$ cat config.mk
export PLATFORM = ihp-sg13g2
export DESIGN_NAME = load_store_unit
export DESIGN_NICKNAME = d
export VERILOG_FILES = /design/src/rtl/load_store_unit.sv
export SDC_FILE = /design/constraint.sdc
export NUM_CORES = 1
export LEC_CHECK = 0
export CAP_MARGIN = 20
export CORE_MARGIN = 35
export CORE_UTILIZATION = 45
export DETAILED_ROUTE_END_ITERATION = 16
export DONT_BUFFER_PORTS = 1
export PLACE_DENSITY = 0.64
export SLEW_MARGIN = 5
export SYNTH_ARGS = -nofsm -noshare
export SYNTH_HDL_FRONTEND = slang
export SYNTH_SLANG_ARGS = --single-unit
$ cat constraint.sdc
create_clock -name clk -period 1.3 [get_ports clk]
set_input_delay 0 -clock clk [delete_from_list [all_inputs] [get_ports clk]]
set_output_delay 0 -clock clk [all_outputs]
set_load 0.03 [all_outputs]
$ cat src/rtl/load_store_unit.sv
// Load/store controller for the word-wide data memory: byte/half/word access with RMW sub-word stores.
// Optional alignment check enabled by defining LSU_ALIGN_CHECK_EN.
//
// state | meaning
// IDLE  | ready for a request
// RD    | memory word read at the captured address
// WR    | single-cycle memory write
// RESP  | one-cycle response pulse
module load_store_unit #(
    parameter int DEPTH  = 1024,
    parameter int ADDR_W = $clog2(DEPTH)
) (
    input  logic              clk,
    input  logic              rst_n,
    input  logic              req_valid,
    output logic              req_ready,
    input  logic              req_we,
    input  logic [1:0]        req_size,
    input  logic              req_unsigned,
    input  logic [ADDR_W-1:0] req_addr,
    input  logic [31:0]       req_wdata,
    output logic              resp_valid,
    output logic [31:0]       resp_rdata,
    output logic              resp_err,
    output logic              mem_wr_en,
    output logic [ADDR_W-1:0] mem_addr,
    output logic [31:0]       mem_wr_data,
    input  logic [31:0]       mem_rd_data
);

    typedef enum logic [1:0] {IDLE, RD, WR, RESP} state_t;

    state_t            state, state_nx;
    logic              accept;
    logic              misaligned;
    logic              cap_we;
    logic              cap_unsigned;
    logic [1:0]        cap_size;
    logic [ADDR_W-1:0] cap_addr;
    logic [31:0]       cap_wdata;
    logic [31:0]       rd_word;
    logic [31:0]       load_data;
    logic [31:0]       merged;
    logic [7:0]        byte_sel;
    logic [15:0]       half_sel;

    assign accept   = req_valid && req_ready;
    assign mem_addr = {cap_addr[ADDR_W-1:2], 2'b00};

`ifdef LSU_ALIGN_CHECK_EN
    always_comb begin
        case (req_size)
            2'b00:   misaligned = 1'b0;
            2'b01:   misaligned = req_addr[0];
            default: misaligned = |req_addr[1:0];
        endcase
    end
`else
    assign misaligned = 1'b0;
`endif

    always_ff @(posedge clk or negedge rst_n) begin
        if (!rst_n) state <= IDLE;
        else        state <= state_nx;
    end

    always_comb begin
        state_nx = state;
        case (state)
            IDLE: begin
                if (accept) begin
                    if (misaligned)                state_nx = RESP;
                    else if (req_we && req_size[1]) state_nx = WR;
                    else                           state_nx = RD;
                end
            end
            RD:      state_nx = cap_we ? WR : RESP;
            WR:      state_nx = RESP;
            default: state_nx = IDLE;
        endcase
    end

    // Lane selection and extension act on the live read word; RMW merges into the word captured in RD.
    always_comb begin
        byte_sel = mem_rd_data[{cap_addr[1:0], 3'b000} +: 8];
        half_sel = cap_addr[1] ? mem_rd_data[31:16] : mem_rd_data[15:0];
        if (cap_size[1])
            load_data = mem_rd_data;
        else if (cap_size[0])
            load_data = cap_unsigned ? {16'h0000, half_sel} : {{16{half_sel[15]}}, half_sel};
        else
            load_data = cap_unsigned ? {24'h000000, byte_sel} : {{24{byte_sel[7]}}, byte_sel};

        merged = rd_word;
        if (cap_size[1])
            merged = cap_wdata;
        else if (cap_size[0])
            merged[{cap_addr[1], 4'b0000} +: 16] = cap_wdata[15:0];
        else
            merged[{cap_addr[1:0], 3'b000} +: 8] = cap_wdata[7:0];
    end

    always_comb begin
        req_ready   = (state == IDLE);
        resp_valid  = (state == RESP);
        mem_wr_en   = (state == WR);
        mem_wr_data = (state == WR) ? merged : 32'h0;
    end

    always_ff @(posedge clk or negedge rst_n) begin
        if (!rst_n) begin
            cap_we       <= 1'b0;
            cap_unsigned <= 1'b0;
            cap_size     <= 2'b00;
            cap_addr     <= '0;
            cap_wdata    <= 32'h0;
            rd_word      <= 32'h0;
            resp_rdata   <= 32'h0;
            resp_err     <= 1'b0;
        end else begin
            if (accept) begin
                cap_we       <= req_we;
                cap_unsigned <= req_unsigned;
                cap_size     <= req_size;
                cap_addr     <= req_addr;
                cap_wdata    <= req_wdata;
            end
            case (state)
                IDLE: begin
                    if (accept && misaligned) begin
                        resp_rdata <= 32'h0;
                        resp_err   <= 1'b1;
                    end
                end
                RD: begin
                    if (cap_we) begin
                        rd_word <= mem_rd_data;
                    end else begin
                        resp_rdata <= load_data;
                        resp_err   <= 1'b0;
                    end
                end
                WR: begin
                    resp_rdata <= 32'h0;
                    resp_err   <= 1'b0;
                end
                default: ;
            endcase
        end
    end

endmodule

# Yosys cells after proc, flatten, opt, wreduce, memory -nomap -nowiden

Index checks and enable logic that the tools add are counted.

Add/subtract/negate cells: 2
Equal/unequal tests: 5
Shifts and indexed selects: 5
Multiplexer cells: 18
Reductions and logical operators: 6

Operators with widths:

| operator                  | number |
|---|---|
| $mux W32                  | 8 |
| $bwmux W32                | 2 |
| $pmux W32 S2              | 1 |
| $shift A16 B7 Y32 const A | 1 |
| $shift A8 B7 Y32 const A  | 1 |
| $shiftx A16 B7 Y32        | 1 |
| $shiftx A32 B6 Y8         | 1 |
| $shiftx A8 B7 Y32         | 1 |
| $mux W16                  | 1 |
| $neg A5 Y7                | 2 |
| $pmux W2 S3               | 1 |
| $eq A2 B2 Y1 const B      | 2 |
| $mux W2                   | 2 |
| $reduce_and A2 Y1         | 2 |
| $eq A2 B1 Y1 const B      | 1 |
| $logic_and A1 B1 Y1       | 2 |
| $logic_not A2 Y1          | 1 |
| $mux W1                   | 2 |
| $ne A2 B1 Y1 const B      | 1 |
| $ne A2 B2 Y1 const B      | 1 |
| $pmux W1 S2               | 1 |
| $reduce_bool A2 Y1        | 1 |

Register bits: 113
Output and inout bits: 78

# Longest topological paths before layout

Gate-level depths: netlist of run 1.

Word-level depth: 6
Gate-level depth with buffers: 8

# Worst setup path after synthesis of run 1

Ideal clock, no wire load.

Path kind: register -> register
From: register cap_addr[0]
To: register resp_rdata[20]
Setup time: 119 ps
Arrival time: 908 ps
Data required time: 1,181 ps
Path slack: 273 ps
Cell stages (with the launch flop): 8
Path buffers: 3
Period minus slack after synthesis: 1,027 ps
Cell sequence: dfrbpq_1 -> buf_16 -> mux2_1 -> a22oi_1 -> nand3_1 -> buf_4 -> buf_8 -> a21o_1

Word-level cells in the longest chain between the ends: 6

Ends and longest elaborated chain:

| item                     | line | RTL |
|---|---|---|
| start: declaration       | 39   | `logic [ADDR_W-1:0] cap_addr;` |
| start signal: assignment | 125  | `cap_addr <= req_addr;` |
| $shiftx A32 B6 Y8        | 85   | `byte_sel = mem_rd_data[{cap_addr[1:0], 3'b000} +: 8];` |
| $mux W32                 | 92   | `load_data = cap_unsigned ? {24'h000000, byte_sel} : {{24{byte_sel[7]}}, byte_sel};` |
| $mux W32                 | 89   | `else if (cap_size[0])` |
| $mux W32                 | 87   | `if (cap_size[1])` |
| $mux W32                 | 136  | `if (cap_we) begin` |
| $pmux W32 S2             | 128  | `case (state)` |
| end signal: assignment   | 139  | `resp_rdata <= load_data;` |
| end: declaration         | 23   | `output logic [31:0] resp_rdata,` |

No other way between the ends. The select of a mux whose other input is x is not followed.
A chain may end at the register's enable or synchronous reset.

# Worst setup path in the final report of run 1

From: register cap_size[0]
To: output mem_wr_data[31]

Word-level cells in the longest chain between the ends: 3

Ends and longest elaborated chain:

| item                     | line | RTL |
|---|---|---|
| start: declaration       | 38   | `logic [1:0] cap_size;` |
| start signal: assignment | 124  | `cap_size <= req_size;` |
| $mux W32                 | 97   | `else if (cap_size[0])` |
| $mux W32                 | 95   | `if (cap_size[1])` |
| $mux W32                 | 107  | `mem_wr_data = (state == WR) ? merged : 32'h0;` |
| end: declaration         | 27   | `output logic [31:0] mem_wr_data,` |

No other way between the ends.

==> impl_metrics.tcl, run 1 <==
set metrics [dict create \
    comb_power_share 0.424 \
    clkPwrFrac 0.146 \
    die_x_microns 235 \
    ys_ff_latch 112 \
    synthCells 715 \
    post-route-drc-count 0 \
    syn2layout_area_growth_pct 25.3 \
    root_buffer "buf_8" \
    preCtsSetupSlack_ps 111 \
    setup_ws_ps 49.1 \
    cts_buffer_depth 2 \
    ios 159 \
    drv_fanout 2 \
    arrival_ps 1250 \
    grt_setup_unrepaired "yes" \
    grt_pass1_vias 6089 \
    cp-end-kind "output port" \
    max_clock_freq_ghz 0.799 \
    p_int_mw 12.8 \
    whs_ps -169 \
    grt_max_degree 113 \
    viasPerCell 7.23 \
    fin_nets 951 \
    yosys_warnings 1 \
    ant_nets 0 \
    wl_microns 35500 \
    tap_cells 0 \
    layout-drive-gt1-share 0.149 \
    final_cells 868 \
    dp.cells 755 \
    synth_comb_area_leader "compound AO/OA/AOI/OAI gates" \
    cts_buffers 17 \
    min_path_type "in -> async" \
    port_buffers 0 \
    fin_crit_sh 0.962 \
    grtUsageTotal 0.0821 \
    vias 6275 \
    place_congestion 0.565 \
    diodes 0 \
    critPathRequiredTime_ps 1300 \
    fp.dieH_microns 235 \
    syn_area_sq_um 12200 \
    seqPwrFrac 0.430 \
    n_fill_cell 1311 \
    synth-compound-area-share 0.181 \
    peakVddDrop_mv 18.3 \
    finalCriticalPeriod_ps 1250 \
    ys_types 29 \
    p_total_mw 19.4 \
    insertion_delay_ps 310 \
    cts_tree "done" \
    synthXorXnorAreaFrac 0 \
    syn_avg_cell_area_sq_um 17.1 \
    hold_viol 76 \
    synth-simple-area-share 0.144 \
    worstMarginPinSlew_ps 638 \
    p_sw_frac 0.338 \
    drt_iter0_drc 503 \
    rows 42 \
    clk_pin_slew_ps 30 \
    wire_per_inst_microns 40.9 \
    maxCapViolCount 0 \
    status "finished, violations left" \
    cts.sinks 112 \
    slew_viol_final 0 \
    dieArea_sq_um 55100 \
    switchingPower_mw 6.54 \
    synth.area.mux_share 0.146 \
    leakagePower_nw 813 \
    firstDrtPassIters 5 \
    ys.flop_type "dfrbpq_1" \
    dp_hpwl_microns 26400 \
    violations "negative hold slack, max-fanout violations" \
    grt_pass1_wl_microns 49800 \
    startpoint_type "flip-flop" \
    initial_utilization 0.468 \
    crit_type "reg -> out" \
    setup_viol 0 \
    path_max_fanout 5 \
    htree_levels 4 \
    p_per_area_nw_per_um2 1270 \
    antenna_found_initial 1 \
    relSlewSlack 0.746 \
    core_area_sq_um 26100 \
    grt_remaining_overflow 0 \
    ys_seq_area_frac 0.450 \
    finalClockSkew_ps 13.7 \
]
-- path summary, 6_finish.rpt --
kind	startpoint	to	slack [ps]	depth (start not counted)
worst max-delay path	cap_size[0]	mem_wr_data[31]	50	6
worst min-delay path	rst_n	cap_unsigned	-170	0
worst max register to register	cap_addr[0]	resp_rdata[18]	110	7
worst min register to register	rd_word[1]	rd_word[1]	320	1
max in group asynchronous	rst_n	resp_rdata[13]	440	2
min in group clk	mem_rd_data[30]	resp_rdata[14]	20	3
-- layer usage --
metal	track usage	wire, microns
Metal2	0.197	16900
Metal3	0.133	16100
Metal4	0.00513	2470
Metal5	0	0
-- logic make-up after synthesis --
logic type             after synthesis
and+or+nand+nor                    198
buffers and inverters               92
muxes                               97
AOI/OAI and AO/OA                  215
other                                1
DFF                                112
-- flip-flops by register name, indices dropped and copies added, names as in the netlist --
register      count
resp_rdata       32
state             2
cap_size          2
cap_wdata        32
rd_word          32
cap_we            1
cap_addr         10
cap_unsigned      1
-- cell type report --
class / instances / area (sq um) / area share
sequential: 112 / 5500 / 0.359
timing repair buffer: 211 / 3070 / 0.201
multi-input combinational: 510 / 5860 / 0.383
tie: 3 / 21.8 / 0.00142
inverter: 15 / 94.3 / 0.00617
clock buffer: 17 / 749 / 0.0490
-- stage by stage --
stage               instance area (sq um)  hold slack (ps)   util  TNS [ps]
global route                        15300            -89.8  0.587      -231
CTS                                 15000             -108  0.574         0
global placement                    12700              121  0.487         0
floorplan                           12200             97.0      -         0
detailed placement                  12700              123  0.487         0
finish                              15300             -169  0.587         0
-- cells in the mapped netlist (2+ instances only) --
master | number | share of area
or2_1 | 2 | 0.0015
nor2_2 | 4 | 0.0036
a22oi_1 | 47 | 0.042
a221oi_1 | 12 | 0.014
inv_1 | 12 | 0.0054
and3_1 | 9 | 0.0094
nor3_1 | 9 | 0.0067
buf_8 | 8 | 0.015
nor2b_1 | 28 | 0.021
buf_4 | 15 | 0.018
buf_2 | 21 | 0.016
nor2_1 | 11 | 0.0065
nand2_1 | 79 | 0.047
a21oi_2 | 2 | 0.0024
dfrbpq_1 | 112 | 0.45
a21o_1 | 26 | 0.027
mux2_1 | 96 | 0.14
a21oi_1 | 36 | 0.027
or3_1 | 7 | 0.0073
nand3b_1 | 17 | 0.018
and2_1 | 3 | 0.0022
inv_2 | 3 | 0.0018
nand2b_1 | 10 | 0.0074
o21ai_1 | 92 | 0.068
buf_1 | 32 | 0.019
nand3_1 | 19 | 0.014
-- power by group through the flow --
stage          registers (mW)  clock network, mW  logic (mW)
2_1_floorplan            7.66                  0        5.68
3_3_place_gp             8.33                  0        7.04
3_5_place_dp             8.36                  0        7.24
4_1_cts                  8.36               2.86        7.71
5_1_grt                  8.50               2.97        8.79
6_report                 8.33               2.82        8.20
-- worst max-delay path, stage by stage, from the launching register on --
cell and delay (ps):
dfrbpq_2 220, buf_8 100, buf_1 100, a22oi_1 120, o21ai_1 150, nor2b_2 160
buf_8 100
-- cells in the final DEF (no fill, tap or decap), types with 15 or more instances in the layout --
cell,netlist,layout
a21o_1,26,18
a21oi_1,36,28
a22oi_1,47,47
buf_1,32,61
buf_16,1,18
buf_2,21,15
buf_8,8,36
dfrbpq_1,112,106
dlygate4sd3_1,0,86
mux2_1,96,96
nand2_1,79,76
nand3_1,19,19
nand3b_1,17,17
nor2b_1,28,19
o21ai_1,92,92
-- repair_timing --
| action | CTS | global route |
|---|---|---|
| resized for setup | 43 | 33 |
| hold buffers | 83 | 4 |
| hold endpoints to repair | 169 | 36 |
| setup endpoints to repair | 33 | 38 |
| pin swaps | 3 | 13 |
| setup buffers | 4 | 5 |
(Power assumes the default switching activity.)
==> run 2: changes to the inputs <==
--- a/config.mk
+++ b/config.mk
@@ -9,4 +9,5 @@
 export CORE_MARGIN = 35
 export CORE_UTILIZATION = 45
+export CTS_CLUSTER_DIAMETER = 120
 export DETAILED_ROUTE_END_ITERATION = 16
 export DONT_BUFFER_PORTS = 1
==> constraint.sdc (replaced) <==
create_clock -name clk -period 1.3 [get_ports clk]
set_input_delay 0.13 -clock clk [delete_from_list [all_inputs] [get_ports clk]]
set_output_delay 0.13 -clock clk [all_outputs]
set_load 0.03 [all_outputs]
==> run 2 against run 1 <==
  * The run ends with negative hold slack, max-fanout violations, negative setup slack unresolved
  * Total power up 1.4%
  * Design area up 0.85%
  * Register-to-register slack worse by 110 ps
  * Clock skew increased by 0.74 ps
  * Sequential power rose by 0.6%
==> impl_metrics.tcl, run 2 (same netlist as run 1, synthesis figures left out) <==
set metrics [dict create \
    insertion_delay_ps 300 \
    fin_crit_sh 1.06 \
    initial_utilization 0.468 \
    mostFrequentLayoutCell "dfrbpq_1" \
    grt_pass1_wl_microns 50500 \
    drv_fanout 1 \
    seqPwrFrac 0.427 \
    grt_max_degree 113 \
    setup_viol 32 \
    critPathRequiredTime_ps 1170 \
    die_x_microns 235 \
    relSlewSlack 0.898 \
    r2r_slack_ps 0 \
    fin_nets 966 \
    startpoint_type "flip-flop" \
    dieArea_sq_um 55100 \
    switchingPower_mw 6.65 \
    core_area_sq_um 26100 \
    p_sw_frac 0.339 \
    reg_top3 "cap_wdata x32, rd_word x32, resp_rdata x32" \
    n_fill_cell 1324 \
    ant_nets 0 \
    finalCriticalPeriod_ps 1380 \
    finalClockSkew_ps 14.5 \
    min_path_type "in -> async" \
    clkPwrFrac 0.143 \
    worstMarginPinSlew_ps 256 \
    clk_pin_slew_ps 30 \
    htree_levels 4 \
    wl_microns 35600 \
    drt_iter0_drc 358 \
    port_buffers 0 \
    regArea_sq_um 5500 \
    status "finished, violations left" \
    crit_type "reg -> out" \
    diodes 0 \
    syn2layout_area_growth_pct 26.4 \
    setup_ws_ps -78.1 \
    layout-drive-gt1-share 0.164 \
    multi_input_area_sq_um 5910 \
    cts_tree "done" \
    grt_remaining_overflow 0 \
    grt_pass1_vias 6184 \
    cts.sinks 112 \
    comb_power_share 0.430 \
    cts_buffer_depth 2 \
    dp_hpwl_microns 26800 \
    worst_r2r_endpoint "resp_rdata[20]" \
    p_int_mw 13.0 \
    cts_buffers 17 \
    arrival_ps 1250 \
    antenna_found_initial 1 \
    cp-end-kind "output port" \
    ff2ff_path_depth 7 \
    final_cell_mix "106 x dfrbpq_1, 96 x mux2_1, 92 x o21ai_1, 86 x dlygate4sd3_1, 75 x buf_1" \
    post-route-drc-count 0 \
    viasPerCell 7.06 \
    fp.dieH_microns 235 \
    leakagePower_nw 803 \
    peakVddDrop_mv 34.5 \
    maxCapViolCount 0 \
    grtUsageTotal 0.0828 \
    p_total_mw 19.6 \
    rows 42 \
    vias 6236 \
    tap_cells 0 \
    slew_viol_final 0 \
    fin_util 0.592 \
    max_clock_freq_ghz 0.726 \
    rr_startpoint "cap_addr[0]" \
    firstDrtPassIters 5 \
    wire_per_inst_microns 40.3 \
    root_buffer "buf_8" \
    violations "negative hold slack, max-fanout violations, negative setup slack" \
    ios 159 \
    p_per_area_nw_per_um2 1270 \
    path_max_fanout 8 \
    whs_ps -48.9 \
    place_congestion 0.561 \
    grt_setup_unrepaired "yes" \
    hold_viol 75 \
]
-- run 2: cell types whose count changed in the layout (fill, tap and decap cells not counted), moves of 2 or more --
cell     delta
buf_4       -2
nand2_1    -13
buf_1      +14
buf_2       +3
nand2_2    +13
-- run 2: worst max-delay path: stages, from the launching register on --
cell      delay (ps)
dfrbpq_2         220
inv_1             70
buf_2            150
buf_2            140
nand3_1          120
and3_1           150
buf_8            100
-- run 2: how the worst max path moves through the flow --
stage | to | startpoint | cells after the start | slack (ps)
detailed placement | mem_wr_data[15] | cap_addr[0] | 5 | 50
global route | mem_wr_data[29] | cap_addr[1] | 6 | -160
floorplan | mem_wr_data[0] | cap_addr[0] | 7 | 200
finish | mem_wr_data[19] | cap_size[1] | 6 | -80
CTS | mem_wr_data[19] | cap_size[0] | 7 | -110
global placement | mem_wr_data[15] | state[1] | 5 | 100
-- run 2: layout make-up --
class / count / area share
clock buffers: 17 / 0.0486
inverters: 15 / 0.00588
multi-input cells: 510 / 0.383
flip-flops and latches: 112 / 0.356
tie cells: 3 / 0.00141
repair buffers: 226 / 0.204
-- run 2: metrics by stage --
step / cells / instance area [sq um] / worst slack (ps) / TNS [ps]
4_1_cts: 873 / 15200 / -108 / -1370
3_3_place_gp: 763 / 12700 / 104 / 0
5_1_grt: 883 / 15400 / -159 / -3740
6_report: 883 / 15400 / -78.1 / -955
3_5_place_dp: 764 / 12700 / 47.0 / 0
2_1_floorplan: 717 / 12200 / 201 / 0
-- run 2: per-layer routing --
metal | share of wire | up-vias | wire length [microns] | track usage
Metal1 | - | 2967 | - | -
Metal2 | 0.47 | 2953 | 16900 | 0.193
Metal3 | 0.46 | 312 | 16300 | 0.137
Metal4 | 0.064 | 4 | 2270 | 0.00723
Metal5 | 0.0021 | - | 76 | 0
-- run 2: power by group through the flow --
stage,clock network [mW],logic [mW],registers (mW)
after global placement,0,7.12,8.35
after CTS,2.83,8.10,8.40
final,2.81,8.43,8.38
after global routing,2.95,9.01,8.56
after floorplan,0,5.68,7.66
after detailed placement,0,7.36,8.38
-- run 2: repair_timing --
action | 4_1_cts | 5_1_grt
pin swaps | 33 | 29
setup buffers | 10 | 6
hold buffers | 82 | 4
hold endpoints to repair | 91 | 4
endpoints found under the setup margin | 34 | 35
resized for setup | 74 | 19
==> run 3: changes to the inputs <==
CORE_ASPECT_RATIO = 1.2   (was default)
clock period = 1.77 ns   (was 1.3 ns; I/O delays follow)
==> run 3 against run 2 <==
  * The flow finishes with violations (negative hold slack, max-fanout violations)
  * Critical path depth rose by 1
  * Sequential share of layout area rose by 2.3 points
  * Worst setup slack improved by 230 ps
  * First-iteration DRC count rose by 54%
  * Hold slack improved by 46 ps
  * Sequential cell count did not move
  * Critical path type unchanged
  * Largest power group is now sequential cells
==> impl_metrics.tcl, run 3 (same netlist as run 1, synthesis figures left out) <==
set metrics [dict create \
    status "finished, violations left" \
    violations "negative hold slack, max-fanout violations" \
    port_buffers 0 \
    grt_setup_unrepaired "no" \
    peakVddDrop_mv 13.7 \
    antenna_found_initial 0 \
    leakagePower_nw 848 \
    fin_nets 919 \
    wl_metal2_microns 16400 \
    mostFrequentLayoutCell "dfrbpq_1" \
    cts.sinks 112 \
    viasPerCell 7.17 \
    core_area_sq_um 26100 \
    comb_power_share 0.404 \
    cts_tree "done" \
    syn2layout_area_growth_pct 18.5 \
    tns_ps 0 \
    rows 46 \
    grt_pass1_vias 5941 \
    grtUsageTotal 0.0790 \
    vias 5996 \
    final_cell_mix "111 x dfrbpq_1, 96 x mux2_1, 92 x o21ai_1, 79 x nand2_1, 73 x buf_1" \
    place_congestion 0.568 \
    whs_ps -2.74 \
    worst_r2r_endpoint "resp_rdata[21]" \
    startpoint_type "flip-flop" \
    grt_pass1_wl_microns 47900 \
    rr_startpoint "cap_size[0]" \
    drv_fanout 1 \
    worstMarginPinSlew_ps 371 \
    setup_ws_ps 148 \
    dp_hpwl_microns 26200 \
    switchingPower_mw 4.61 \
    drt_iter0_drc 552 \
    cp-end-kind "output port" \
    post-route-drc-count 0 \
    min_path_type "in -> async" \
    insertion_delay_ps 310 \
    relSlewSlack 0.852 \
    ant_nets 0 \
    crit_type "reg -> out" \
    ff2ff_path_depth 6 \
    wl_microns 33400 \
    r2r_slack_ps 320 \
    grt_max_degree 113 \
    max_clock_freq_ghz 0.616 \
    root_buffer "buf_8" \
    fin_crit_sh 0.917 \
    grt_remaining_overflow 0 \
    p_per_area_nw_per_um2 943 \
    wire_per_inst_microns 40.0 \
    critPathRequiredTime_ps 1590 \
    hold_viol 2 \
    dieArea_sq_um 55200 \
    tap_cells 0 \
    maxCapViolCount 0 \
    n_fill_cell 1376 \
    firstDrtPassIters 5 \
    p_int_mw 9.02 \
    clkPwrFrac 0.150 \
    cts_buffer_depth 2 \
    design_area_sq_um 14500 \
    die_x_microns 220 \
    finalCriticalPeriod_ps 1620 \
    clk_pin_slew_ps 30 \
    ios 159 \
    finalClockSkew_ps 12.5 \
    seqPwrFrac 0.446 \
    reg_top3 "cap_wdata x32, rd_word x32, resp_rdata x32" \
    diodes 0 \
    preCtsSetupSlack_ps 314 \
    wl_metal3_microns 15200 \
    p_total_mw 13.6 \
    setup_viol 0 \
    cts_buffers 17 \
    arrival_ps 1450 \
    layout-drive-gt1-share 0.0861 \
    path_max_fanout 8 \
    slew_viol_final 0 \
    htree_levels 4 \
    p_sw_frac 0.338 \
    initial_utilization 0.467 \
    fp.dieH_microns 250 \
    fin_util 0.553 \
    post_dp_cell_area_sq_um 12600 \
    metal4WireLength_microns 1870 \
]
## run 3: cell types whose count changed in the layout (fill, tap and decap cells not counted), moves of 6 or more
cell,delta
nand2_1,+16
a21o_2,-8
buf_8,-10
nor2b_1,+6
buf_4,-8
a21oi_1,+9
a21oi_2,-9
a21o_1,+8
nor2b_2,-6
dlygate4sd3_1,-21
nand2_2,-16
## run 3: power by group through the flow
stage	clock network [mW]	registers, mW	logic [mW]
2_1_floorplan	0	5.63	4.17
3_3_place_gp	0	6.11	5.15
3_5_place_dp	0	6.11	5.31
4_1_cts	2.08	6.11	5.43
5_1_grt	2.17	6.22	5.96
6_report	2.05	6.08	5.51
## run 3: worst max-delay path, stage by stage (launching register included)
cell      delay (ps)
dfrbpq_1         240
buf_2            150
nand2b_1         130
a21oi_2          110
buf_1            170
nand2_1           90
a21oi_1          130
buf_8            120
## run 3: worst max-delay path by stage
stage,start,to,slack (ps),cells past startpoint
after floorplan,cap_addr[0],mem_wr_data[0],620,7
after global placement,cap_addr[1],resp_rdata[21],340,6
after detailed placement,cap_addr[0],mem_wr_data[4],310,7
after CTS,cap_addr[0],mem_wr_data[20],5,7
after global routing,cap_addr[1],mem_wr_data[26],10,7
final,cap_addr[0],mem_wr_data[4],150,7
## run 3: metal layers
metal | part of all wire | GRT usage | vias to the layer above
Metal2 | 0.49 | 0.193 | 2849
Metal3 | 0.45 | 0.126 | 271
Metal5 | 0.00012 | 0 | -
Metal1 | - | - | 2873
Metal4 | 0.056 | 0.00497 | 3
## run 3: cell type report
| class | instances | area [sq um] | area share |
|---|---|---|---|
| Sequential cell | 112 | 5490 | 0.380 |
| Timing Repair Buffer | 179 | 2350 | 0.163 |
| Clock buffer | 17 | 749 | 0.0518 |
| Tie cell | 3 | 21.8 | 0.00151 |
| Multi-Input combinational cell | 510 | 5760 | 0.398 |
| Inverter | 15 | 87.1 | 0.00602 |
## run 3: per-stage QoR
| stage | instances | hold WS (ps) |
|---|---|---|
| CTS | 832 | 1.85 |
| floorplan | 717 | 274 |
| global route | 836 | 0.987 |
| detailed placement | 752 | 297 |
| global placement | 752 | 298 |
| finish | 836 | -2.74 |
## run 3: what timing repair did
item                                   CTS  global route
setup endpoints to repair                2            31
gates resized for setup                  0            11
pin swaps                                0             1
setup buffers                            1             1
endpoints found under the hold margin   62             3
hold buffers                            62             3
